Note: the PDK is modified. The flow below ran on ASAP7 with modified .lib files, in which the cells' delays, pin capacitances and power were randomly rescaled. The results are therefore not those of the original ASAP7. The other PDK files (.lef, .gds, wire RC) are unchanged.

**src/rtl/uart_rx_buffer.sv**
```systemverilog
// uart_rx_buffer: 8N1 UART receiver feeding a small receive buffer.
// Latency: a byte reaches data/data_ready one clock after its stop-bit sample edge.
// Backpressure: none toward the line; a byte arriving to a full buffer with no pop is dropped and overflow latches.
//
// Ports: clk, rst_n (async active-low); rx (async serial, idle high, LSB first);
//        data/data_ready (buffer head, valid while data_ready=1); read_en pops the head;
//        count (bytes buffered); overflow (sticky, cleared by clear_errors);
//        framing_error (one-cycle pulse when a stop bit is sampled low).
// Build option: define UART_RX_BUFFER_FIFO_EN for a 2^FIFO_DEPTH_BITWIDTH-byte circular
//        FIFO; without it the buffer is one holding register and FIFO_DEPTH_BITWIDTH
//        only sets the width of count.
`timescale 1ns/1ps

module uart_rx_buffer #(
  parameter int CLK_FREQ            = 20_250_000,
  parameter int BAUD_RATE           = 115_200,
  parameter int FIFO_DEPTH_BITWIDTH = 3
) (
  input  logic                         clk,
  input  logic                         rst_n,
  input  logic                         rx,
  output logic [7:0]                   data,
  output logic                         data_ready,
  input  logic                         read_en,
  output logic [FIFO_DEPTH_BITWIDTH:0] count,
  output logic                         overflow,
  output logic                         framing_error,
  input  logic                         clear_errors
);

  localparam int BIT_TIME = CLK_FREQ / BAUD_RATE;
  localparam int HALF_BIT = BIT_TIME / 2;
  localparam int CNT_W    = (BIT_TIME > 1) ? $clog2(BIT_TIME) : 1;
  localparam logic [CNT_W-1:0] BIT_RELOAD  = CNT_W'(BIT_TIME - 1);
  // The cycle in which IDLE sees the falling edge is the first of the
  // BIT_TIME/2 clocks to mid-start-bit, so START counts one fewer. With
  // BIT_TIME=1 the edge sample already is mid-bit and START is skipped.
  localparam logic [CNT_W-1:0] HALF_RELOAD = CNT_W'((HALF_BIT > 0) ? HALF_BIT - 1 : 0);

  typedef enum logic [2:0] {ST_IDLE, ST_START, ST_DATA, ST_STOP, ST_BREAK} state_e;

  state_e           state_q, state_d;
  logic [CNT_W-1:0] cnt_q, cnt_d;
  logic [2:0]       bit_idx_q, bit_idx_d;
  logic [7:0]       shift_q, shift_d;
  logic             sync_meta_q, sync_meta_d;
  logic             rx_s_q, rx_s_d;
  logic             framing_error_q, framing_error_d;
  logic             overflow_q, overflow_d;
  logic             cnt_zero;
  logic             push_req, frame_err;
  logic             push_ok, pop, ovf_event;

  assign cnt_zero = (cnt_q == '0);

  // State register (also holds the receive datapath).
  always_ff @(posedge clk or negedge rst_n) begin
    if (!rst_n) begin
      state_q         <= ST_IDLE;
      cnt_q           <= '0;
      bit_idx_q       <= '0;
      shift_q         <= '0;
      sync_meta_q     <= 1'b1;
      rx_s_q          <= 1'b1;
      framing_error_q <= 1'b0;
      overflow_q      <= 1'b0;
    end else begin
      state_q         <= state_d;
      cnt_q           <= cnt_d;
      bit_idx_q       <= bit_idx_d;
      shift_q         <= shift_d;
      sync_meta_q     <= sync_meta_d;
      rx_s_q          <= rx_s_d;
      framing_error_q <= framing_error_d;
      overflow_q      <= overflow_d;
    end
  end

  // Next-state logic.
  always_comb begin
    state_d     = state_q;
    cnt_d       = cnt_q;
    bit_idx_d   = bit_idx_q;
    shift_d     = shift_q;
    sync_meta_d = rx;
    rx_s_d      = sync_meta_q;
    case (state_q)
      ST_IDLE: begin
        if (!rx_s_q) begin
          if (HALF_BIT == 0) begin
            state_d   = ST_DATA;
            cnt_d     = BIT_RELOAD;
            bit_idx_d = '0;
          end else begin
            state_d = ST_START;
            cnt_d   = HALF_RELOAD;
          end
        end
      end
      ST_START: begin
        if (cnt_zero) begin
          if (!rx_s_q) begin
            state_d   = ST_DATA;
            cnt_d     = BIT_RELOAD;
            bit_idx_d = '0;
          end else begin
            state_d = ST_IDLE;  // line went back high: glitch, not a start bit
          end
        end else begin
          cnt_d = cnt_q - CNT_W'(1);
        end
      end
      ST_DATA: begin
        if (cnt_zero) begin
          shift_d   = {rx_s_q, shift_q[7:1]};  // LSB arrives first
          cnt_d     = BIT_RELOAD;
          bit_idx_d = bit_idx_q + 3'd1;
          if (bit_idx_q == 3'd7) state_d = ST_STOP;
        end else begin
          cnt_d = cnt_q - CNT_W'(1);
        end
      end
      ST_STOP: begin
        if (cnt_zero) state_d = rx_s_q ? ST_IDLE : ST_BREAK;
        else          cnt_d   = cnt_q - CNT_W'(1);
      end
      ST_BREAK: begin
        if (rx_s_q) state_d = ST_IDLE;
      end
      default: state_d = ST_IDLE;
    endcase
  end

  // Outputs of the receiver FSM.
  always_comb begin
    push_req  = 1'b0;
    frame_err = 1'b0;
    if (state_q == ST_STOP && cnt_zero) begin
      push_req  = rx_s_q;
      frame_err = !rx_s_q;
    end
  end

  always_comb begin
    framing_error_d = frame_err;
    // An overflow in the same cycle as clear_errors must survive.
    overflow_d = ovf_event ? 1'b1 : (clear_errors ? 1'b0 : overflow_q);
  end

  assign framing_error = framing_error_q;
  assign overflow      = overflow_q;

`ifdef UART_RX_BUFFER_FIFO_EN
  localparam int DEPTH = 1 << FIFO_DEPTH_BITWIDTH;
  localparam int PW    = FIFO_DEPTH_BITWIDTH;

  logic [7:0]    mem_q [DEPTH];
  logic [PW-1:0] wr_ptr_q, wr_ptr_d, rd_ptr_q, rd_ptr_d;
  logic [PW:0]   count_q, count_d;
  logic          fifo_empty, fifo_full;

  always_comb begin
    fifo_empty = (count_q == '0);
    fifo_full  = (count_q == (PW+1)'(DEPTH));
    pop        = read_en && !fifo_empty;
    // A pop in the same cycle frees the slot, so a full FIFO still accepts.
    push_ok    = push_req && (!fifo_full || pop);
    ovf_event  = push_req && fifo_full && !pop;
    wr_ptr_d   = push_ok ? wr_ptr_q + PW'(1) : wr_ptr_q;
    rd_ptr_d   = pop ? rd_ptr_q + PW'(1) : rd_ptr_q;
    case ({push_ok, pop})
      2'b10:   count_d = count_q + (PW+1)'(1);
      2'b01:   count_d = count_q - (PW+1)'(1);
      default: count_d = count_q;
    endcase
  end

  // Storage needs no reset: it is only visible through the valid head.
  always_ff @(posedge clk) begin
    if (push_ok) mem_q[wr_ptr_q] <= shift_q;
  end

  always_ff @(posedge clk or negedge rst_n) begin
    if (!rst_n) begin
      wr_ptr_q <= '0;
      rd_ptr_q <= '0;
      count_q  <= '0;
    end else begin
      wr_ptr_q <= wr_ptr_d;
      rd_ptr_q <= rd_ptr_d;
      count_q  <= count_d;
    end
  end

  assign data_ready = !fifo_empty;
  assign data       = fifo_empty ? 8'h00 : mem_q[rd_ptr_q];
  assign count      = count_q;
`else
  logic [7:0] hold_q, hold_d;
  logic       full_q, full_d;

  always_comb begin
    pop       = read_en && full_q;
    push_ok   = push_req && (!full_q || pop);
    ovf_event = push_req && full_q && !pop;
    hold_d    = push_ok ? shift_q : hold_q;
    full_d    = push_ok ? 1'b1 : (pop ? 1'b0 : full_q);
  end

  always_ff @(posedge clk or negedge rst_n) begin
    if (!rst_n) begin
      hold_q <= '0;
      full_q <= 1'b0;
    end else begin
      hold_q <= hold_d;
      full_q <= full_d;
    end
  end

  assign data_ready = full_q;
  assign data       = full_q ? hold_q : 8'h00;
  assign count      = {{FIFO_DEPTH_BITWIDTH{1'b0}}, full_q};
`endif

endmodule

```
**config.mk**
```make
export PLATFORM = asap7
export DESIGN_NAME = uart_rx_buffer
export DESIGN_NICKNAME = d
export VERILOG_FILES = /design/src/rtl/uart_rx_buffer.sv
export SDC_FILE = /design/constraint.sdc
export NUM_CORES = 1
export LEC_CHECK = 0
export BUFFER_PORTS_ARGS = -buffer_cell BUFx2_ASAP7_75t_R
export CORE_AREA = 1 1 10.4 10.6
export CORNER = TC
export DETAILED_ROUTE_END_ITERATION = 6
export DIE_AREA = 0 0 11.4 11.6
export GPL_TIMING_DRIVEN = 0
export PLACE_DENSITY = 0.57
export REMOVE_ABC_BUFFERS = 1
export SLEW_MARGIN = 0
export SYNTH_ARGS = -nofsm -noshare
export SYNTH_HDL_FRONTEND = slang
export SYNTH_SLANG_ARGS = --single-unit
export TC_NLDM_LIB_FILES = /design/modified/asap7sc7p5t_AO_RVT_TT_nldm_211120.lib /design/modified/asap7sc7p5t_INVBUF_RVT_TT_nldm_220122.lib /design/modified/asap7sc7p5t_OA_RVT_TT_nldm_211120.lib /design/modified/asap7sc7p5t_SIMPLE_RVT_TT_nldm_211120.lib /design/modified/asap7sc7p5t_SEQ_RVT_TT_nldm_220123.lib
```
**constraint.sdc**
```tcl
# times in ps, capacitances in fF
create_clock -name clk -period 340 [get_ports clk]
set_clock_uncertainty 5 [all_clocks]
set_input_delay 68 -clock clk [delete_from_list [all_inputs] [get_ports clk]]
set_output_delay 68 -clock clk [all_outputs]
set_load 5 [all_outputs]
```
**asap7_excerpts/config.mk**
```make
# Some lines of asap7/config.mk
# The design's config.mk overrides what is set with ?=.
export DONT_USE_CELLS          = *x1p*_ASAP7* *xp*_ASAP7*
export DONT_USE_CELLS          += SDF* ICG*
export IO_PLACER_H             ?= M4
export IO_PLACER_V             ?= M5
export PLACE_DENSITY ?= 0.60
export MIN_ROUTING_LAYER       ?= M2
export MIN_CLK_ROUTING_LAYER   ?= M4
export MAX_ROUTING_LAYER       ?= M7
```
**asap7_excerpts/tech.lef**
```lef
# Some lines of asap7/lef/asap7_tech_1x_201209.lef
LAYER M1
  TYPE ROUTING ;
  DIRECTION VERTICAL ;
  PITCH 0.036 ;
  WIDTH 0.018 ;
END M1
LAYER M2
  TYPE ROUTING ;
  DIRECTION HORIZONTAL ;
  WIDTH 0.018 ;
  PITCH 0.045 0.036 ;
END M2
LAYER M3
  TYPE ROUTING ;
  DIRECTION VERTICAL ;
  PITCH 0.036 ;
  WIDTH 0.018 ;
END M3
LAYER M4
  TYPE ROUTING ;
  DIRECTION HORIZONTAL ;
  PITCH 0.048 ;
  WIDTH 0.024 ;
END M4
LAYER M5
  TYPE ROUTING ;
  DIRECTION VERTICAL ;
  PITCH 0.048 ;
  WIDTH 0.024 ;
END M5
LAYER M6
  TYPE ROUTING ;
  DIRECTION HORIZONTAL ;
  PITCH 0.064 ;
  WIDTH 0.032 ;
END M6
LAYER M7
  TYPE ROUTING ;
  DIRECTION VERTICAL ;
  PITCH 0.064 ;
  WIDTH 0.032 ;
  TYPE ROUTING ;
  DIRECTION VERTICAL ;
END M7
# Some lines of asap7/lef/asap7sc7p5t_28_R_1x_220121a.lef
SITE asap7sc7p5t
  CLASS CORE ;
  SIZE 0.054 BY 0.270 ;
END asap7sc7p5t
```
**asap7_excerpts/setRC.tcl**
```tcl
# Some lines of asap7/setRC.tcl
# kohm/um and fF/um, for estimates until the routed wires are extracted.
set_layer_rc -layer M2 -resistance 4.62311E-02 -capacitance 1.84542E-01
set_layer_rc -layer M3 -resistance 3.63251E-02 -capacitance 1.53955E-01
set_layer_rc -layer M4 -resistance 2.03083E-02 -capacitance 1.89434E-01
set_layer_rc -layer M5 -resistance 1.93005E-02 -capacitance 1.71593E-01
set_layer_rc -layer M6 -resistance 1.18619E-02 -capacitance 1.76146E-01
set_layer_rc -layer M7 -resistance 1.25311E-02 -capacitance 1.47030E-01
set_wire_rc -signal -resistance 3.23151E-02 -capacitance 1.73323E-01
set_wire_rc -clock -resistance 5.13971E-02 -capacitance 1.44549E-01
```
**asap7_excerpts/modified/cells.lib**
```liberty
/* modified .lib (not the original values) */
/* Excerpt of the modified library that the flow read. It holds, for a selection of cell families,
   the type with the most total area after synthesis (run 1). Some cells of the worst setup path
   after synthesis (run 1) are included. Some of that path's arcs have their delay table, with only
   the index points near the path's slews and loads. Of an arc's conditions, only those that set its
   delay on the path are kept. Further tables are examples, with their first few index points only.
   Units and nominal conditions, the same in each file, are given once. Everything else is left out.
   */
/* /design/modified/asap7sc7p5t_AO_RVT_TT_nldm_211120.lib (modified) */
library (asap7sc7p5t_AO_RVT_TT_nldm_211120) {
  delay_model : table_lookup;
  capacitive_load_unit (1,ff);
  leakage_power_unit : "1pW";
  time_unit : "1ps";
  voltage_unit : "1V";
  nom_voltage : 0.7;
  lu_table_template (delay_template_7x7_x1) {
    variable_1 : input_net_transition;
    variable_2 : total_output_net_capacitance;
  }
  power_lut_template (power_template_7x7_x1) {
    variable_1 : input_transition_time;
    variable_2 : total_output_net_capacitance;
  }
  cell (AO21x2_ASAP7_75t_R) {
    area : 0.10206;
    pin (Y) {
      direction : output;
      function : "(A1 * A2) + (B)";
      timing () {
        related_pin : "B";
        timing_sense : positive_unate;
        timing_type : combinational;
        when : "(!A1 * A2)";
        cell_rise (delay_template_7x7_x1) {
          index_1 ("10, 20, 40");
          index_2 ("1.44, 2.88, 5.76");
          values ( \
            "14.1324, 16.8009, 21.6282", \
            "16.7611, 19.4082, 24.2627", \
            "20.8754, 23.4999, 28.4862" \
          );
        }
      }
    }
    pin (A1) {
      direction : input;
      capacitance : 0.500705;
      rise_capacitance : 0.500705;
      fall_capacitance : 0.493889;
    }
    pin (A2) {
      direction : input;
      capacitance : 0.51462;
      rise_capacitance : 0.51462;
      fall_capacitance : 0.514258;
    }
    pin (B) {
      direction : input;
      capacitance : 0.515201;
      rise_capacitance : 0.508685;
      fall_capacitance : 0.515201;
    }
  }
  cell (AOI21x1_ASAP7_75t_R) {
    area : 0.11664;
    leakage_power () {
      value : 99.028;
    }
    pin (Y) {
      direction : output;
      function : "(!A1 * !B) + (!A2 * !B)";
      internal_power () {
        related_pin : "B";
        when : "(!A1 * !A2)";
        rise_power (power_template_7x7_x1) {
          index_1 ("5, 10");
          index_2 ("0.36, 0.72");
          values ( \
            "0.149658, 0.151986", \
            "0.146268, 0.149164" \
          );
        }
      }
    }
    pin (A1) {
      direction : input;
      capacitance : 1.00127;
      rise_capacitance : 0.988947;
      fall_capacitance : 1.00127;
    }
    pin (A2) {
      direction : input;
      capacitance : 0.86696;
      rise_capacitance : 0.86696;
      fall_capacitance : 0.866219;
    }
    pin (B) {
      direction : input;
      capacitance : 1.02093;
      rise_capacitance : 1.02093;
      fall_capacitance : 1.01916;
    }
  }
}
/* /design/modified/asap7sc7p5t_INVBUF_RVT_TT_nldm_220122.lib (modified) */
library (asap7sc7p5t_INVBUF_RVT_TT_nldm_211120) {
  lu_table_template (delay_template_7x7_x1) {
    variable_1 : input_net_transition;
    variable_2 : total_output_net_capacitance;
  }
  cell (BUFx2_ASAP7_75t_R) {
    area : 0.0729;
    leakage_power () {
      value : 204.639;
    }
    pin (Y) {
      direction : output;
      function : "A";
      timing () {
        related_pin : "A";
        timing_sense : positive_unate;
        timing_type : combinational;
        cell_rise (delay_template_7x7_x1) {
          index_1 ("10, 20");
          index_2 ("1.44, 2.88");
          values ( \
            "14.5824, 17.1119", \
            "17.0999, 19.6466" \
          );
        }
      }
    }
    pin (A) {
      direction : input;
      capacitance : 0.566336;
      rise_capacitance : 0.566336;
      fall_capacitance : 0.566284;
    }
  }
  cell (INVx1_ASAP7_75t_R) {
    area : 0.04374;
    leakage_power () {
      value : 46.0429;
    }
    pin (Y) {
      direction : output;
      function : "!A";
      timing () {
        related_pin : "A";
        timing_sense : negative_unate;
        timing_type : combinational;
        cell_rise (delay_template_7x7_x1) {
          index_1 ("5, 10, 20");
          index_2 ("0.72, 1.44");
          values ( \
            "4.00615, 5.70792", \
            "5.04563, 6.73722", \
            "6.72406, 8.85579" \
          );
        }
      }
    }
    pin (A) {
      direction : input;
      capacitance : 0.681921;
      rise_capacitance : 0.681921;
      fall_capacitance : 0.681612;
    }
  }
}
/* /design/modified/asap7sc7p5t_OA_RVT_TT_nldm_211120.lib (modified) */
library (asap7sc7p5t_OA_RVT_TT_nldm_211120) {
  lu_table_template (delay_template_7x7_x1) {
    variable_1 : input_net_transition;
    variable_2 : total_output_net_capacitance;
  }
  cell (OA21x2_ASAP7_75t_R) {
    area : 0.10206;
    leakage_power () {
      value : 138.701;
    }
    pin (Y) {
      direction : output;
      function : "(A1 * B) + (A2 * B)";
      timing () {
        related_pin : "A1";
        timing_sense : positive_unate;
        timing_type : combinational;
        cell_rise (delay_template_7x7_x1) {
          index_1 ("5, 10, 20");
          index_2 ("1.44, 2.88");
          values ( \
            "11.3588, 13.3449", \
            "12.1779, 14.1625", \
            "13.9605, 15.915" \
          );
        }
      }
    }
    pin (A1) {
      direction : input;
      capacitance : 0.482575;
      rise_capacitance : 0.476016;
      fall_capacitance : 0.482575;
    }
    pin (A2) {
      direction : input;
      capacitance : 0.508855;
      rise_capacitance : 0.508014;
      fall_capacitance : 0.508855;
    }
    pin (B) {
      direction : input;
      capacitance : 0.498209;
      rise_capacitance : 0.498209;
      fall_capacitance : 0.491647;
    }
  }
}
/* /design/modified/asap7sc7p5t_SIMPLE_RVT_TT_nldm_211120.lib (modified) */
library (asap7sc7p5t_SIMPLE_RVT_TT_nldm_211120) {
  lu_table_template (delay_template_7x7_x1) {
    variable_1 : input_net_transition;
    variable_2 : total_output_net_capacitance;
  }
  power_lut_template (power_template_7x7_x1) {
    variable_1 : input_transition_time;
    variable_2 : total_output_net_capacitance;
  }
  cell (AND2x2_ASAP7_75t_R) {
    area : 0.08748;
    leakage_power () {
      value : 149.786;
    }
    pin (Y) {
      direction : output;
      function : "(A * B)";
      internal_power () {
        related_pin : "B";
        rise_power (power_template_7x7_x1) {
          index_1 ("5, 10, 20");
          index_2 ("1.44, 2.88, 5.76");
          values ( \
            "0.103307, 0.107984, 0.112773", \
            "0.101312, 0.105937, 0.110836", \
            "0.0977176, 0.100402, 0.104674" \
          );
        }
      }
    }
    pin (A) {
      direction : input;
      capacitance : 0.425327;
      rise_capacitance : 0.425327;
      fall_capacitance : 0.413691;
    }
    pin (B) {
      direction : input;
      capacitance : 0.463163;
      rise_capacitance : 0.462902;
      fall_capacitance : 0.463163;
    }
  }
  cell (AND4x2_ASAP7_75t_R) {
    area : 0.11664;
    pin (Y) {
      direction : output;
      function : "(A * B * C * D)";
      timing () {
        related_pin : "A";
        timing_sense : positive_unate;
        timing_type : combinational;
        cell_rise (delay_template_7x7_x1) {
          index_1 ("20, 40");
          index_2 ("2.88, 5.76");
          values ( \
            "35.3358, 41.9268", \
            "40.3597, 46.9336" \
          );
        }
      }
    }
    pin (A) {
      direction : input;
      capacitance : 0.52281;
      rise_capacitance : 0.521958;
      fall_capacitance : 0.52281;
    }
    pin (B) {
      direction : input;
      capacitance : 0.485016;
      rise_capacitance : 0.485016;
      fall_capacitance : 0.475395;
    }
    pin (C) {
      direction : input;
      capacitance : 0.482841;
      rise_capacitance : 0.482841;
      fall_capacitance : 0.472062;
    }
    pin (D) {
      direction : input;
      capacitance : 0.497918;
      rise_capacitance : 0.497918;
      fall_capacitance : 0.486753;
    }
  }
  cell (AND5x2_ASAP7_75t_R) {
    area : 0.2916;
    pin (Y) {
      direction : output;
      function : "(A * B * C * D * E)";
      timing () {
        related_pin : "C";
        timing_sense : positive_unate;
        timing_type : combinational;
        cell_rise (delay_template_7x7_x1) {
          index_1 ("20, 40");
          index_2 ("5.76, 11.52, 23.04");
          values ( \
            "44.0316, 55.32, 75.755", \
            "47.323, 58.6105, 79.0499" \
          );
        }
      }
    }
    pin (A) {
      direction : input;
      capacitance : 0.877725;
      rise_capacitance : 0.872573;
      fall_capacitance : 0.877725;
    }
    pin (B) {
      direction : input;
      capacitance : 0.835094;
      rise_capacitance : 0.835094;
      fall_capacitance : 0.805051;
    }
    pin (C) {
      direction : input;
      capacitance : 0.86048;
      rise_capacitance : 0.86048;
      fall_capacitance : 0.829858;
    }
    pin (D) {
      direction : input;
      capacitance : 0.833904;
      rise_capacitance : 0.833904;
      fall_capacitance : 0.797878;
    }
    pin (E) {
      direction : input;
      capacitance : 0.822742;
      rise_capacitance : 0.822742;
      fall_capacitance : 0.788126;
    }
  }
  cell (MAJx2_ASAP7_75t_R) {
    area : 0.13122;
    leakage_power () {
      value : 296.928;
    }
    pin (Y) {
      direction : output;
      function : "(A * B) + (A * C) + (B * C)";
      timing () {
        related_pin : "A";
        timing_sense : positive_unate;
        timing_type : combinational;
        cell_rise (delay_template_7x7_x1) {
          index_1 ("5, 10");
          index_2 ("1.44, 2.88, 5.76");
          values ( \
            "11.3394, 13.3515, 16.768", \
            "12.1113, 14.1194, 17.5357" \
          );
        }
      }
    }
    pin (A) {
      direction : input;
      capacitance : 0.675308;
      rise_capacitance : 0.674897;
      fall_capacitance : 0.675308;
    }
    pin (B) {
      direction : input;
      capacitance : 1.27431;
      rise_capacitance : 1.26421;
      fall_capacitance : 1.27431;
    }
    pin (C) {
      direction : input;
      capacitance : 1.08368;
      rise_capacitance : 1.08368;
      fall_capacitance : 1.08274;
    }
  }
  cell (NAND2x1_ASAP7_75t_R) {
    area : 0.08748;
    leakage_power () {
      value : 109.483;
    }
    pin (Y) {
      direction : output;
      function : "(!A) + (!B)";
      timing () {
        related_pin : "A";
        timing_sense : negative_unate;
        timing_type : combinational;
        cell_rise (delay_template_7x7_x1) {
          index_1 ("5, 10, 20");
          index_2 ("0.72, 1.44, 2.88");
          values ( \
            "8.19791, 10.5396, 15.107", \
            "9.55307, 11.9717, 16.5238", \
            "12.4431, 14.8161, 19.4246" \
          );
        }
      }
    }
    pin (A) {
      direction : input;
      capacitance : 1.23773;
      rise_capacitance : 1.23773;
      fall_capacitance : 1.19246;
    }
    pin (B) {
      direction : input;
      capacitance : 1.23791;
      rise_capacitance : 1.23605;
      fall_capacitance : 1.23791;
    }
  }
  cell (NOR2x1_ASAP7_75t_R) {
    area : 0.08748;
    leakage_power () {
      value : 92.731;
    }
    pin (Y) {
      direction : output;
      function : "(!A * !B)";
      timing () {
        related_pin : "A";
        timing_sense : negative_unate;
        timing_type : combinational;
        cell_rise (delay_template_7x7_x1) {
          index_1 ("5, 10, 20");
          index_2 ("0.72, 1.44, 2.88");
          values ( \
            "7.78677, 10.1407, 14.778", \
            "9.04829, 11.4208, 16.0822", \
            "11.0512, 13.6912, 18.3776" \
          );
        }
      }
    }
    pin (A) {
      direction : input;
      capacitance : 1.1816;
      rise_capacitance : 1.13722;
      fall_capacitance : 1.1816;
    }
    pin (B) {
      direction : input;
      capacitance : 1.20027;
      rise_capacitance : 1.20027;
      fall_capacitance : 1.19736;
    }
  }
  cell (OR3x1_ASAP7_75t_R) {
    area : 0.08748;
    leakage_power () {
      value : 80.0171;
    }
    pin (Y) {
      direction : output;
      function : "(A) + (B) + (C)";
      timing () {
        related_pin : "A";
        timing_sense : positive_unate;
        timing_type : combinational;
        cell_rise (delay_template_7x7_x1) {
          index_1 ("5, 10, 20");
          index_2 ("0.72, 1.44");
          values ( \
            "11.9742, 14.7285", \
            "13.4824, 16.2314", \
            "16.0699, 18.8256" \
          );
        }
      }
    }
    pin (A) {
      direction : input;
      capacitance : 0.591509;
      rise_capacitance : 0.591509;
      fall_capacitance : 0.589412;
    }
    pin (B) {
      direction : input;
      capacitance : 0.553062;
      rise_capacitance : 0.541743;
      fall_capacitance : 0.553062;
    }
    pin (C) {
      direction : input;
      capacitance : 0.553348;
      rise_capacitance : 0.540973;
      fall_capacitance : 0.553348;
    }
  }
  cell (TIEHIx1_ASAP7_75t_R) {
    area : 0.04374;
    leakage_power () {
      value : 0.745308;
    }
    pin (H) {
      direction : output;
      function : "1";
    }
  }
  cell (XOR2x2_ASAP7_75t_R) {
    area : 0.16038;
    leakage_power () {
      value : 212.973;
    }
    pin (Y) {
      direction : output;
      function : "(A * !B) + (!A * B)";
      timing () {
        related_pin : "A";
        timing_sense : positive_unate;
        timing_type : combinational;
        when : "!B";
        cell_rise (delay_template_7x7_x1) {
          index_1 ("5, 10, 20");
          index_2 ("1.44, 2.88");
          values ( \
            "19.7097, 23.0524", \
            "20.7419, 24.0823", \
            "22.6557, 25.9805" \
          );
        }
      }
    }
    pin (A) {
      direction : input;
      capacitance : 1.07738;
      rise_capacitance : 0.981802;
      fall_capacitance : 1.07738;
    }
    pin (B) {
      direction : input;
      capacitance : 1.13728;
      rise_capacitance : 1.13728;
      fall_capacitance : 1.12827;
    }
  }
}
/* /design/modified/asap7sc7p5t_SEQ_RVT_TT_nldm_220123.lib (modified) */
library (asap7sc7p5t_SEQ_RVT_TT_nldm_220123) {
  lu_table_template (delay_template_7x7) {
    variable_1 : input_net_transition;
    variable_2 : total_output_net_capacitance;
  }
  power_lut_template (passive_power_template_7x1) {
    variable_1 : input_transition_time;
  }
  cell (DFFASRHQNx1_ASAP7_75t_R) {
    area : 0.37908;
    leakage_power () {
      value : 242.386;
    }
    pin (QN) {
      direction : output;
      function : "IQN";
      timing () {
        related_pin : "CLK";
        timing_sense : non_unate;
        timing_type : rising_edge;
        cell_rise (delay_template_7x7) {
          index_1 ("5, 10, 20");
          index_2 ("2.88, 5.76, 11.52");
          values ( \
            "44.2011, 53.7939, 70.3032", \
            "45.3767, 54.9701, 71.4796", \
            "47.6639, 57.254, 73.7773" \
          );
        }
      }
    }
    pin (CLK) {
      direction : input;
      capacitance : 0.407351;
      rise_capacitance : 0.407351;
      fall_capacitance : 0.405764;
      internal_power () {
        when : "(!D * !RESETN * !SETN * !QN)";
        rise_power (passive_power_template_7x1) {
          index_1 ("5, 10, 20");
          values ( \
            "0.19492, 0.192799, 0.189236" \
          );
        }
      }
    }
    pin (D) {
      direction : input;
      capacitance : 0.494278;
      rise_capacitance : 0.494278;
      fall_capacitance : 0.491704;
    }
    pin (RESETN) {
      direction : input;
      capacitance : 0.651015;
      rise_capacitance : 0.651015;
      fall_capacitance : 0.648845;
    }
    pin (SETN) {
      direction : input;
      capacitance : 0.949916;
      rise_capacitance : 0.947971;
      fall_capacitance : 0.949916;
    }
    ff (IQN,IQNN) {
      clear : "!SETN";
      clocked_on : "CLK";
      next_state : "!D";
      preset : "!RESETN";
    }
  }
}
```
Results with the modified .lib:
Cells and area after synthesis (run 1), for the excerpt's cell types
{"cell": "DFFASRHQNx1", "n": 35, "total_area_um2": 13.268}
{"cell": "AOI21x1", "n": 20, "total_area_um2": 2.333}
{"cell": "AND2x2", "n": 18, "total_area_um2": 1.575}
{"cell": "NOR2x1", "n": 13, "total_area_um2": 1.137}
{"cell": "BUFx2", "n": 11, "total_area_um2": 0.802}
{"cell": "INVx1", "n": 18, "total_area_um2": 0.787}
{"cell": "OA21x2", "n": 7, "total_area_um2": 0.714}
{"cell": "NAND2x1", "n": 7, "total_area_um2": 0.612}
{"cell": "OR3x1", "n": 7, "total_area_um2": 0.612}
{"cell": "AND5x2", "n": 2, "total_area_um2": 0.583}
{"cell": "XOR2x2", "n": 1, "total_area_um2": 0.160}
{"cell": "MAJx2", "n": 1, "total_area_um2": 0.131}
{"cell": "AND4x2", "n": 1, "total_area_um2": 0.117}
{"cell": "AO21x2", "n": 1, "total_area_um2": 0.102}
{"cell": "TIEHIx1", "n": 1, "total_area_um2": 0.044}
{"cell": "other types (16)", "n": 41, "total_area_um2": 4.272}
{"cell": "all cells", "n": 184, "total_area_um2": 27.250}

Worst setup path after synthesis (run 1), arc by arc
Ideal clock, no wire load.
{"block": "synth_path_start", "kind": "flip-flop to flip-flop", "launch_clock_arrival_ps": 0.0}
{"cell": "DFFASRHQNx1", "pins": "CLK -> QN", "edges": "rise -> rise", "input_slew_ps": 0.0, "load_fF": 4.35, "cell_delay_ps": 47.9, "out_arrival_ps": 47.9}
{"cell": "AND4x2", "pins": "A -> Y", "edges": "rise -> rise", "input_slew_ps": 35.0, "load_fF": 3.66, "cell_delay_ps": 40.9, "out_arrival_ps": 88.8}
{"cell": "AND5x2", "pins": "C -> Y", "edges": "rise -> rise", "input_slew_ps": 23.2, "load_fF": 3.25, "cell_delay_ps": 39.6, "out_arrival_ps": 128.5}
{"cell": "AO21x2", "pins": "B -> Y", "edges": "rise -> rise", "input_slew_ps": 21.0, "load_fF": 4.54, "cell_delay_ps": 22.4, "out_arrival_ps": 150.9}
{"cell": "AO32x1", "pins": "B1 -> Y", "edges": "rise -> rise", "input_slew_ps": 20.6, "load_fF": 0.57, "cell_delay_ps": 21.7, "out_arrival_ps": 172.6}
{"cell": "BUFx2", "pins": "A -> Y", "edges": "rise -> rise", "input_slew_ps": 10.3, "load_fF": 0.49, "cell_delay_ps": 13.0, "out_arrival_ps": 185.6}
{"block": "synth_path_end", "t_arrival_ps": 185.6, "required_ps": 322.6, "path_slack_ps": 137.0}

Results with the modified .lib:
==> results of run 1 <==
## final cells by class
cell class,count,share of cell area
clock buffer,7,0.01842
tap,70,0.06449
timing repair buffer,16,0.03685
clock inverter,1,0.002303
tie,38,0.05251
multi-input combinational,116,0.3814
inverter,18,0.02487
sequential,35,0.4192
## how the worst min path moves through the flow
stage | depth (start not counted) | end
2_1_floorplan | 1 | rx_s_q$_DFF_PN1_
3_3_place_gp | 1 | rx_s_q$_DFF_PN1_
3_5_place_dp | 1 | rx_s_q$_DFF_PN1_
4_1_cts | 1 | rx_s_d$_DFF_PN1_
5_1_grt | 1 | rx_s_d$_DFF_PN1_
6_report | 1 | rx_s_d$_DFF_PN1_
## kinds of logic (layout without fill, tap and decap cells)
| logic type | count (synthesis) | after routing | synth area share |
|---|---|---|---|
| buffers and inverters | 31 | 42 | 0.06688 |
| other | 2 | 38 | 0.003210 |
| XOR/XNOR | 1 | 1 | 0.005886 |
| AO/OA/AOI/OAI | 52 | 52 | 0.2097 |
| adder cells (fa/ha/maj) | 1 | 1 | 0.004815 |
| flip-flops | 35 | 35 | 0.4869 |
| AND/OR/NAND/NOR | 62 | 62 | 0.2226 |
## worst max-delay path: cells and delay by family (launching register included)
family | cells | cell delay [ps]
simple gates | 1 | 20
flops | 1 | 77
buf+inv | 1 | 23
## flip-flops by register name, indices dropped and copies added, names as in the netlist
register       flops
hold_q             8
shift_q            8
bit_idx_q          3
state_q            3
rx_s_d             1
overflow           1
rx_s_q             1
framing_error      1
data_ready         1
cnt_q              8
## layer usage
metal	vias to the layer above	wire length, um	track usage
M7	-	0	0
M6	0	0	0
M5	0	15	0.01807
M4	15	24	0.01360
M3	45	195	0.07550
M2	925	187	0.1000
M1	667	-	-
## layout by cell type (no fill, tap or decap)
cell,n
DFFASRHQNx1,35
TIEHIx1,35
BUFx2,22
AOI21x1,20
INVx1,18
AND2x2,18
NOR2x1,13
AO21x1,12
OR3x1,7
NAND2x1,7
OA21x2,7
AND3x1,4
AND4x1,3
AO32x1,3
AOI22x1,3
OAI21x1,3
OR2x2,3
TIELOx1,3
AND5x2,2
OA211x2,2
AND4x2,1
AND5x1,1
NAND2x2,1
OR4x1,1
NOR2x2,1
AO21x2,1
OA22x2,1
MAJx2,1
XOR2x2,1
INVx3,1
BUFx6f,1
## power breakdown
| group | switching (mW) | total (mW) | internal (mW) |
|---|---|---|---|
| sequential | 0.000567 | 0.0594 | 0.0589 |
| clock | 0.0390 | 0.0612 | 0.0222 |
| combinational | 0.00634 | 0.00719 | 0.000828 |
| total | 0.0459 | 0.128 | 0.0819 |
==> flow_summary.toml, run 1 <==
[run_status]
status = "complete, no violations"

[synthesis]
syn-cell-area_um2 = 27.25
yosys.area.top_type_share = 0.4869
syn_avg_cell_area_um2 = 0.1481
synthTopCellsByArea = "DFFASRHQNx1 49%, AOI21x1 8.6%, AND2x2 5.8%"
async_flop_share = 1.000
ys_ff_latch = 35
yosysMostFrequentCell = "DFFASRHQNx1"
seq_area_frac_synth = 0.4869
synth_cell_type_count = 31
synthTopCellsByCount = "35 x DFFASRHQNx1, 20 x AOI21x1, 18 x AND2x2, 18 x INVx1, 13 x NOR2x1"
post-synth-top-area-cell = "DFFASRHQNx1"
netlist_instances = 184
ys_warn_count = 1
synth_ff_type = "DFFASRHQNx1"

[timing]
hold_viol = 0
finalSetupViolations = 0
timing.hold.ws_ps = 24.02
finalMaxSlewViolations = 0
rsz0062_at_grt = "false"
tns_ps = 0
tightest_slew_ps = 111.5
min_period_over_period = 0.6910
finalCriticalPeriod_ps = 234.9
worst_slack_ps = 105.1
timing.fmax_mhz = 4257
relSlewSlack = 0.6515

[placement]
place.gp.congestion = 0.5493
dp_hpwl_um = 309.7
dpl_cell_area_um2 = 31.00
dp.cells = 293
place_ws_ps = 120.9
port_buffers = 16

[floorplanning]
dieArea_um2 = 132.2
initial_core_util = 0.3087
die_w_um = 11.40
core_um2 = 88.28
io_pins = 20
row_count = 35
die_h_um = 11.60

[final_layout]
num_antenna_cells = 0
instances_no_fill = 301
fill_cells = 441
utilization = 0.3585
area_growth_pct = 16.16
drive_above_1_share = 0.2727
multiInputGateArea_um2 = 12.07
fin_area_um2 = 31.65
finalNetCount = 235
regArea_um2 = 13.27

[worst_hold_path]
hp-class = "in -> reg"
min_from = "rx"

[grt]
grt-ovfl-total = 0
grt_pass1_wl_um = 733
grt_pass1_vias = 1556
grtUsageTotal = 0.04202
grt_start_max_net_pins = 36

[setup_path]
end_kind = "primary output"
r2r_slack_ps = 116
critical_path.max_stage_delay_ps = 77
critPathMaxFanout = 11
ff2ff_path_depth = 5
crit_chain = "NOR2x1 -> BUFx2"
worstSetupStartpoint = "data_ready$_DFFE_PN0P_"
setup.worst_path.class = "reg -> out"
r2r_end = "hold_q[5]$_DFFE_PN0P_"
startpoint_type = "flop"
required_ps = 267
slowest_stage = "DFFASRHQNx1"
crit_end = "data[7]"
critPathArrivalTime_ps = 162
timing.rr.start = "state_q[2]$_DFFE_PN0P_"

[clocking]
path_clk_slew_ps = 24
cts_hold_buffers = 0
clk_path_buf_depth = 2
cts_resized = 0
cts_buffers = 5
clk_latency_ps = 39
cts_tree = "built"
cts_root_buffer = "BUFx2"
clkSinkCount = 35
htreeDepth = 2
cts_setup_buffers = 0

[drt]
drcViolationCount = 0
wl_per_cell_um = 1.405
vias = 1652
route.antenna.remaining_nets = 0
drt-total-wl_um = 423
vias_per_cell = 5.488
drt_iter0_drc = 39
dr.pass1.iters = 3

[power]
power_mw = 0.1278
ir_drop_uv = 1127
power_density_nw_per_um2 = 4038
leakage_nw = 23.17

[job]
max-cap-violations = 0
Note: power is estimated with default switching activity, not from simulation.
==> run 2: changes to the inputs <==
--- a/config.mk
+++ b/config.mk
@@ -5,13 +5,14 @@
 export SDC_FILE = /design/constraint.sdc
 export NUM_CORES = 1
 export LEC_CHECK = 0
+export ABC_AREA = 1
 export BUFFER_PORTS_ARGS = -buffer_cell BUFx2_ASAP7_75t_R
-export CORE_AREA = 1 1 10.4 10.6
+export CORE_AREA = 1 1 10.9 11.1
 export CORNER = TC
 export DETAILED_ROUTE_END_ITERATION = 6
-export DIE_AREA = 0 0 11.4 11.6
+export DIE_AREA = 0 0 11.9 12.1
 export GPL_TIMING_DRIVEN = 0
-export PLACE_DENSITY = 0.57
+export PLACE_DENSITY = 0.59
 export REMOVE_ABC_BUFFERS = 1
 export SLEW_MARGIN = 0
 export SYNTH_ARGS = -nofsm -noshare
==> constraint.sdc (replaced) <==
# times in ps, capacitances in fF
create_clock -name clk -period 190 [get_ports clk]
set_clock_uncertainty 5 [all_clocks]
set_input_delay 38 -clock clk [delete_from_list [all_inputs] [get_ports clk]]
set_output_delay 38 -clock clk [all_outputs]
set_load 5 [all_outputs]
Results with the modified .lib:
==> flow_summary.toml, run 2 <==
[run_status]
status = "complete, no violations"

[clocking]
htreeDepth = 2
clkSinkCount = 35
path_clk_slew_ps = 27
clk_latency_ps = 41
cts_root_buffer = "BUFx2"
cts_buffers = 5
cts_tree = "built"
clk_path_buf_depth = 2

[timing]
timing.fmax_mhz = 5400
hold_viol = 0
finalCriticalPeriod_ps = 185.2
timing.hold.ws_ps = 4.920
relSlewSlack = 0.6447
min_period_over_period = 0.9747
tightest_slew_ps = 113.7
finalMaxSlewViolations = 0
rsz0062_at_grt = "true"
finalSetupViolations = 0
worst_slack_ps = 4.800

[grt]
gr-usage-m4 = 0.01708
grt-ovfl-total = 0
gr-usage-m3 = 0.07987
grt_pass1_vias = 1760
grt_pass1_wl_um = 817
top_usage_layer = "M2"
m2_usage = 0.1036
grt_start_max_net_pins = 36
grtUsageTotal = 0.04280

[drt]
wl_m2_um = 213
dr.pass1.iters = 3
drt_iter0_drc = 21
drt-total-wl_um = 488
route.antenna.remaining_nets = 0
dr_wl_m4_um = 35
drcViolationCount = 0
vias = 1989
wl_m3_um = 231
wl_per_cell_um = 1.333
vias_per_cell = 5.434

[floorplanning]
row_count = 37
io_pins = 20
initial_core_util = 0.3102
die_w_um = 11.90
die_h_um = 12.10
core_um2 = 98.18
dieArea_um2 = 144.0

[setup_path]
end_kind = "flop"
setup.worst_path.class = "reg -> reg"
r2r_slack_ps = 5
timing.rr.start = "state_q[0]$_DFFE_PN0P_"
startpoint_type = "flop"
critPathMaxFanout = 12
critPathArrivalTime_ps = 209
r2r_end = "bit_idx_q[0]$_DFFE_PN0P_"
required_ps = 213
ff2ff_path_depth = 5

[synthesis]
synthTopCellsByCount = "51 x OAI21x1, 44 x INVx1, 35 x DFFASRHQNx1, 20 x NAND2x1, 18 x NOR2x1"
synthSimpleGateAreaFrac = 0.1728
seq_area_frac_synth = 0.4356
ys_warn_count = 1
syn_avg_cell_area_um2 = 0.1366
netlist_instances = 223
yosysMostFrequentCell = "OAI21x1"
synth_cell_type_count = 25
async_flop_share = 1.000
post-synth-top-area-cell = "DFFASRHQNx1"
synth_xor_area_frac = 0.005266
yosys.area.top_type_share = 0.4356
synthAdderAreaFrac = 0
syn-cell-area_um2 = 30.46
synthTopCellsByArea = "DFFASRHQNx1 44%, OAI21x1 20%, INVx1 6.3%"
ys_ff_latch = 35
synth_comb_area_leader = "compound AO/OA/AOI/OAI gates"
synth-compound-area-share = 0.2848
synth_ff_type = "DFFASRHQNx1"

[power]
p_int_mw = 0.1605
combinationalPowerShare = 0.058
leakage_nw = 30.75
p_seq_frac = 0.373
power_switching_mw = 0.09190
ir_drop_uv = 2144
power_mw = 0.2525
power_density_nw_per_um2 = 6754
clockPowerShare = 0.569
p_sw_frac = 0.3640

[worst_hold_path]
min_from = "rx"
hp-class = "in -> reg"
hold_end = "rx_s_d$_DFF_PN1_"
hold_depth = 2

[final_layout]
utilization = 0.3808
drive_above_1_share = 0.2295
layout_commonest_cell = "OAI21x1"
fill_cells = 493
multiInputGateArea_um2 = 14.73
area_growth_pct = 22.74
num_antenna_cells = 0
regArea_um2 = 13.27
top_regs = "cnt_q x8, hold_q x8, shift_q x8"
finalNetCount = 296
final_cell_mix = "51 x OAI21x1, 42 x INVx1, 35 x DFFASRHQNx1, 35 x TIEHIx1, 23 x BUFx2"
instances_no_fill = 366

[job]
max-cap-violations = 0

[placement]
dp_hpwl_um = 337
place_ws_ps = -16.85
port_buffers = 16
place.gp.congestion = 0.4942
dp.cells = 340
[run 2: repair_timing]
item	in CTS	in global routing
setup buffers	8	6
hold buffers	2	0
resized for setup	5	3
cloned	2	0
endpoints found under the setup margin	41	20
hold endpoints to repair	2	0
pin swaps	2	1
[run 2: kinds of logic after synthesis]
| family | Yosys count |
|---|---|
| other | 2 |
| xor gates and xnor gates | 1 |
| AOI/OAI and AO/OA | 78 |
| and+or+nand+nor | 52 |
| buffers and inverters | 55 |
| DFF | 35 |
[run 2: worst max path at each step]
stage                                      start                       end  slack [ps]  depth (start not counted)
final                     state_q[0]$_DFFE_PN0P_  bit_idx_q[0]$_DFFE_PN0P_           5                          5
after global routing      state_q[0]$_DFFE_PN0P_  bit_idx_q[0]$_DFFE_PN0P_          -1                          5
after CTS                   cnt_q[0]$_DFFE_PN0P_      cnt_q[6]$_DFFE_PN0P_         0.8                          8
after detailed placement  data_ready$_DFFE_PN0P_     hold_q[2]$_DFFE_PN0P_         -17                          4
after global placement    data_ready$_DFFE_PN0P_     hold_q[2]$_DFFE_PN0P_         -17                          4
after floorplan             cnt_q[0]$_DFFE_PN0P_      cnt_q[6]$_DFFE_PN0P_        -0.2                          8
[run 2: cell type report]
cell class | count | share of cell area
timing repair buffer | 32 | 0.06942
inverter | 46 | 0.05538
clock inverter | 1 | 0.001950
clock buffer | 7 | 0.02223
tie | 38 | 0.04446
sequential | 35 | 0.3549
tap | 74 | 0.05772
multi-input combinational | 133 | 0.3939
[run 2: through the flow]
stage | setup TNS [ps] | area, um^2
2_1_floorplan | -0.2249 | 31.07
3_3_place_gp | -218.1 | 34.39
3_5_place_dp | -227.1 | 34.39
4_1_cts | 0 | 36.73
5_1_grt | -2.963 | 37.38
6_report | 0 | 37.38
[run 2: power by group through the flow]
stage               clock, mW  sequential, mW  combinational [mW]
floorplan                   0          0.0973             0.00809
global placement            0          0.0974              0.0135
detailed placement          0          0.0974              0.0136
CTS                     0.148          0.0942              0.0147
global route            0.153          0.0942              0.0160
finish                  0.144          0.0942              0.0146
[run 2: metal layers]
layer,vias to the layer above,part of all wire
M4,7,0.072
M2,1117,0.44
M3,66,0.47
M1,799,-
M7,-,0
M6,0,0
M5,0,0.014
[run 2: worst max-delay path: stages (launching register included)]
cell	delay, ps
DFFASRHQNx1	59
NAND2x1	28
NOR2x2	27
OA21x2	20
NAND2x1	17
OA21x2	15
==> run 3: changes to the inputs <==
--- a/config.mk
+++ b/config.mk
@@ -5,12 +5,12 @@
 export SDC_FILE = /design/constraint.sdc
 export NUM_CORES = 1
 export LEC_CHECK = 0
-export ABC_AREA = 1
+export ABC_AREA = 0
 export BUFFER_PORTS_ARGS = -buffer_cell BUFx2_ASAP7_75t_R
-export CORE_AREA = 1 1 10.9 11.1
+export CORE_AREA = 1 1 10.4 10.6
 export CORNER = TC
 export DETAILED_ROUTE_END_ITERATION = 6
-export DIE_AREA = 0 0 11.9 12.1
+export DIE_AREA = 0 0 11.4 11.6
 export GPL_TIMING_DRIVEN = 0
 export PLACE_DENSITY = 0.59
 export REMOVE_ABC_BUFFERS = 1
Results with the modified .lib:
==> flow_summary.toml, run 3 (synthesis gave the netlist of run 1 again) <==
[clocking]
htreeDepth = 2
clk_latency_ps = 40
path_clk_slew_ps = 26
clkSinkCount = 35
clk_path_buf_depth = 2
cts_root_buffer = "BUFx2"
cts_buffers = 5
cts_tree = "built"

[placement]
dp_hpwl_um = 315.1
place.gp.congestion = 0.5069
dp.cells = 293
port_buffers = 16

[run_status]
violations = "setup timing"
status = "complete, but fails checks"

[drt]
wl_m3_um = 234
wl_m2_um = 187
wl_per_cell_um = 1.404
maxUsedRoutingLayer = "M5"
dr_wl_m4_um = 32
dr.pass1.iters = 2
vias = 1839
drt_iter0_drc = 27
vias_per_cell = 5.539
drt-total-wl_um = 466
route.antenna.remaining_nets = 0
drcViolationCount = 0

[final_layout]
regArea_um2 = 13.27
finalNetCount = 266
fill_cells = 450
top_regs = "cnt_q x8, hold_q x8, shift_q x8"
num_antenna_cells = 0
area_growth_pct = 30.82
instances_no_fill = 332
drive_above_1_share = 0.3855
multiInputGateArea_um2 = 12.85
final_cell_mix = "35 x DFFASRHQNx1, 35 x TIEHIx1, 24 x BUFx3"

[grt]
grt-ovfl-total = 0
grt_pass1_wl_um = 797
grt_start_max_net_pins = 36
grt_pass1_vias = 1685
grtUsageTotal = 0.04581

[setup_path]
r2r_slack_ps = -14
critPathMaxFanout = 8
startpoint_type = "flop"
ff2ff_path_depth = 5
timing.rr.start = "cnt_q[3]$_DFFE_PN0P_"
end_kind = "flop"
setup.worst_path.class = "reg -> reg"
critPathArrivalTime_ps = 226
required_ps = 213
r2r_end = "hold_q[7]$_DFFE_PN0P_"

[floorplanning]
core_um2 = 88.28
io_pins = 20
die_w_um = 11.40
row_count = 35
die_h_um = 11.60
dieArea_um2 = 132.2
initial_core_util = 0.3087

[timing]
timing.fmax_mhz = 4908
finalSetupViolations = 23
tightest_slew_ps = 113.4
rsz0062_at_grt = "true"
hold_viol = 0
relSlewSlack = 0.6457
worst_slack_ps = -13.74
finalMaxSlewViolations = 0
min_period_over_period = 1.072
finalCriticalPeriod_ps = 203.7

[power]
power_density_nw_per_um2 = 6777
leakage_nw = 36.49
ir_drop_uv = 2253
power_mw = 0.2416

[worst_hold_path]
hp-class = "in -> reg"
hold_depth = 2
hold_end = "rx_s_d$_DFF_PN1_"
min_from = "rx"

[job]
max-cap-violations = 0
[run 3: changes by cell type in the layout (fill, tap and decap cells not counted), sizes merged, moves of 4 or more]
cell   delta
NOR2      -5
AOI21    +19
AND2     +12
AND3      +4
NAND2    -15
OAI22     -4
INV      -28
BUF      +15
AND4      +4
OAI21    -48
OR3       +6
NAND3     -5
[run 3: how the worst max path moves through the flow]
stage | start | end | slack (ps)
2_1_floorplan | cnt_q[2]$_DFFE_PN0P_ | hold_q[0]$_DFFE_PN0P_ | -10
3_3_place_gp | state_q[2]$_DFFE_PN0P_ | hold_q[6]$_DFFE_PN0P_ | -31
3_5_place_dp | state_q[2]$_DFFE_PN0P_ | hold_q[6]$_DFFE_PN0P_ | -31
4_1_cts | cnt_q[0]$_DFFE_PN0P_ | hold_q[6]$_DFFE_PN0P_ | -19
5_1_grt | cnt_q[3]$_DFFE_PN0P_ | hold_q[7]$_DFFE_PN0P_ | -18
6_report | cnt_q[3]$_DFFE_PN0P_ | hold_q[7]$_DFFE_PN0P_ | -14
[run 3: per-stage QoR]
stage | area (um^2) | worst slack [ps] | setup TNS (ps) | utilization | hold slack [ps]
2_1_floorplan | 27.79 | -10.13 | -137.6 | - | 14.87
3_3_place_gp | 31.00 | -31.39 | -489.3 | 0.3511 | 25.16
3_5_place_dp | 31.00 | -31.14 | -510.8 | 0.3511 | 25.58
4_1_cts | 34.42 | -18.61 | -243.3 | 0.3899 | 6.104
5_1_grt | 35.65 | -18.17 | -313.0 | 0.4038 | 3.866
6_report | 35.65 | -13.74 | -187.8 | 0.4038 | 6.795
[run 3: layer usage]
metal  global-route usage  up-vias
M7                      0        -
M6                      0        0
M5                0.01340        0
M4                0.01714       10
M3                0.08912       64
M2                 0.1045     1036
M1                      -      729
[run 3: area by class of cell]
type / instances / area share
flip-flops and latches: 35 / 0.3722
multi-input cells: 116 / 0.3603
repair buffers: 47 / 0.1202
well taps: 70 / 0.05726
tie cells: 38 / 0.04663
inverters: 18 / 0.02209
clock buffers: 7 / 0.01922
clock inverters: 1 / 0.002045
[run 3: worst max-delay path, stage by stage, from the launching register on]
cell,delay [ps]
DFFASRHQNx1,49
AND5x2,43
NAND2x2,11
OR4x2,48
AND2x2,24
AOI21x1,9
[run 3: what timing repair did]
action / 4_1_cts / 5_1_grt
hold buffers: 1 / 0
endpoints found under the hold margin: 1 / 0
setup buffers: 21 / 9
resized for setup: 12 / 8
setup endpoints to repair: 38 / 28
pin swaps: 25 / 13
[run 3: power breakdown]
part / leakage (nW) / switching (mW) / total, mW / internal [mW]
clock: 1.25 / 0.0715 / 0.122 / 0.0501
combinational: 30.4 / 0.0123 / 0.0143 / 0.00203
sequential: 4.89 / 0.000376 / 0.106 / 0.105
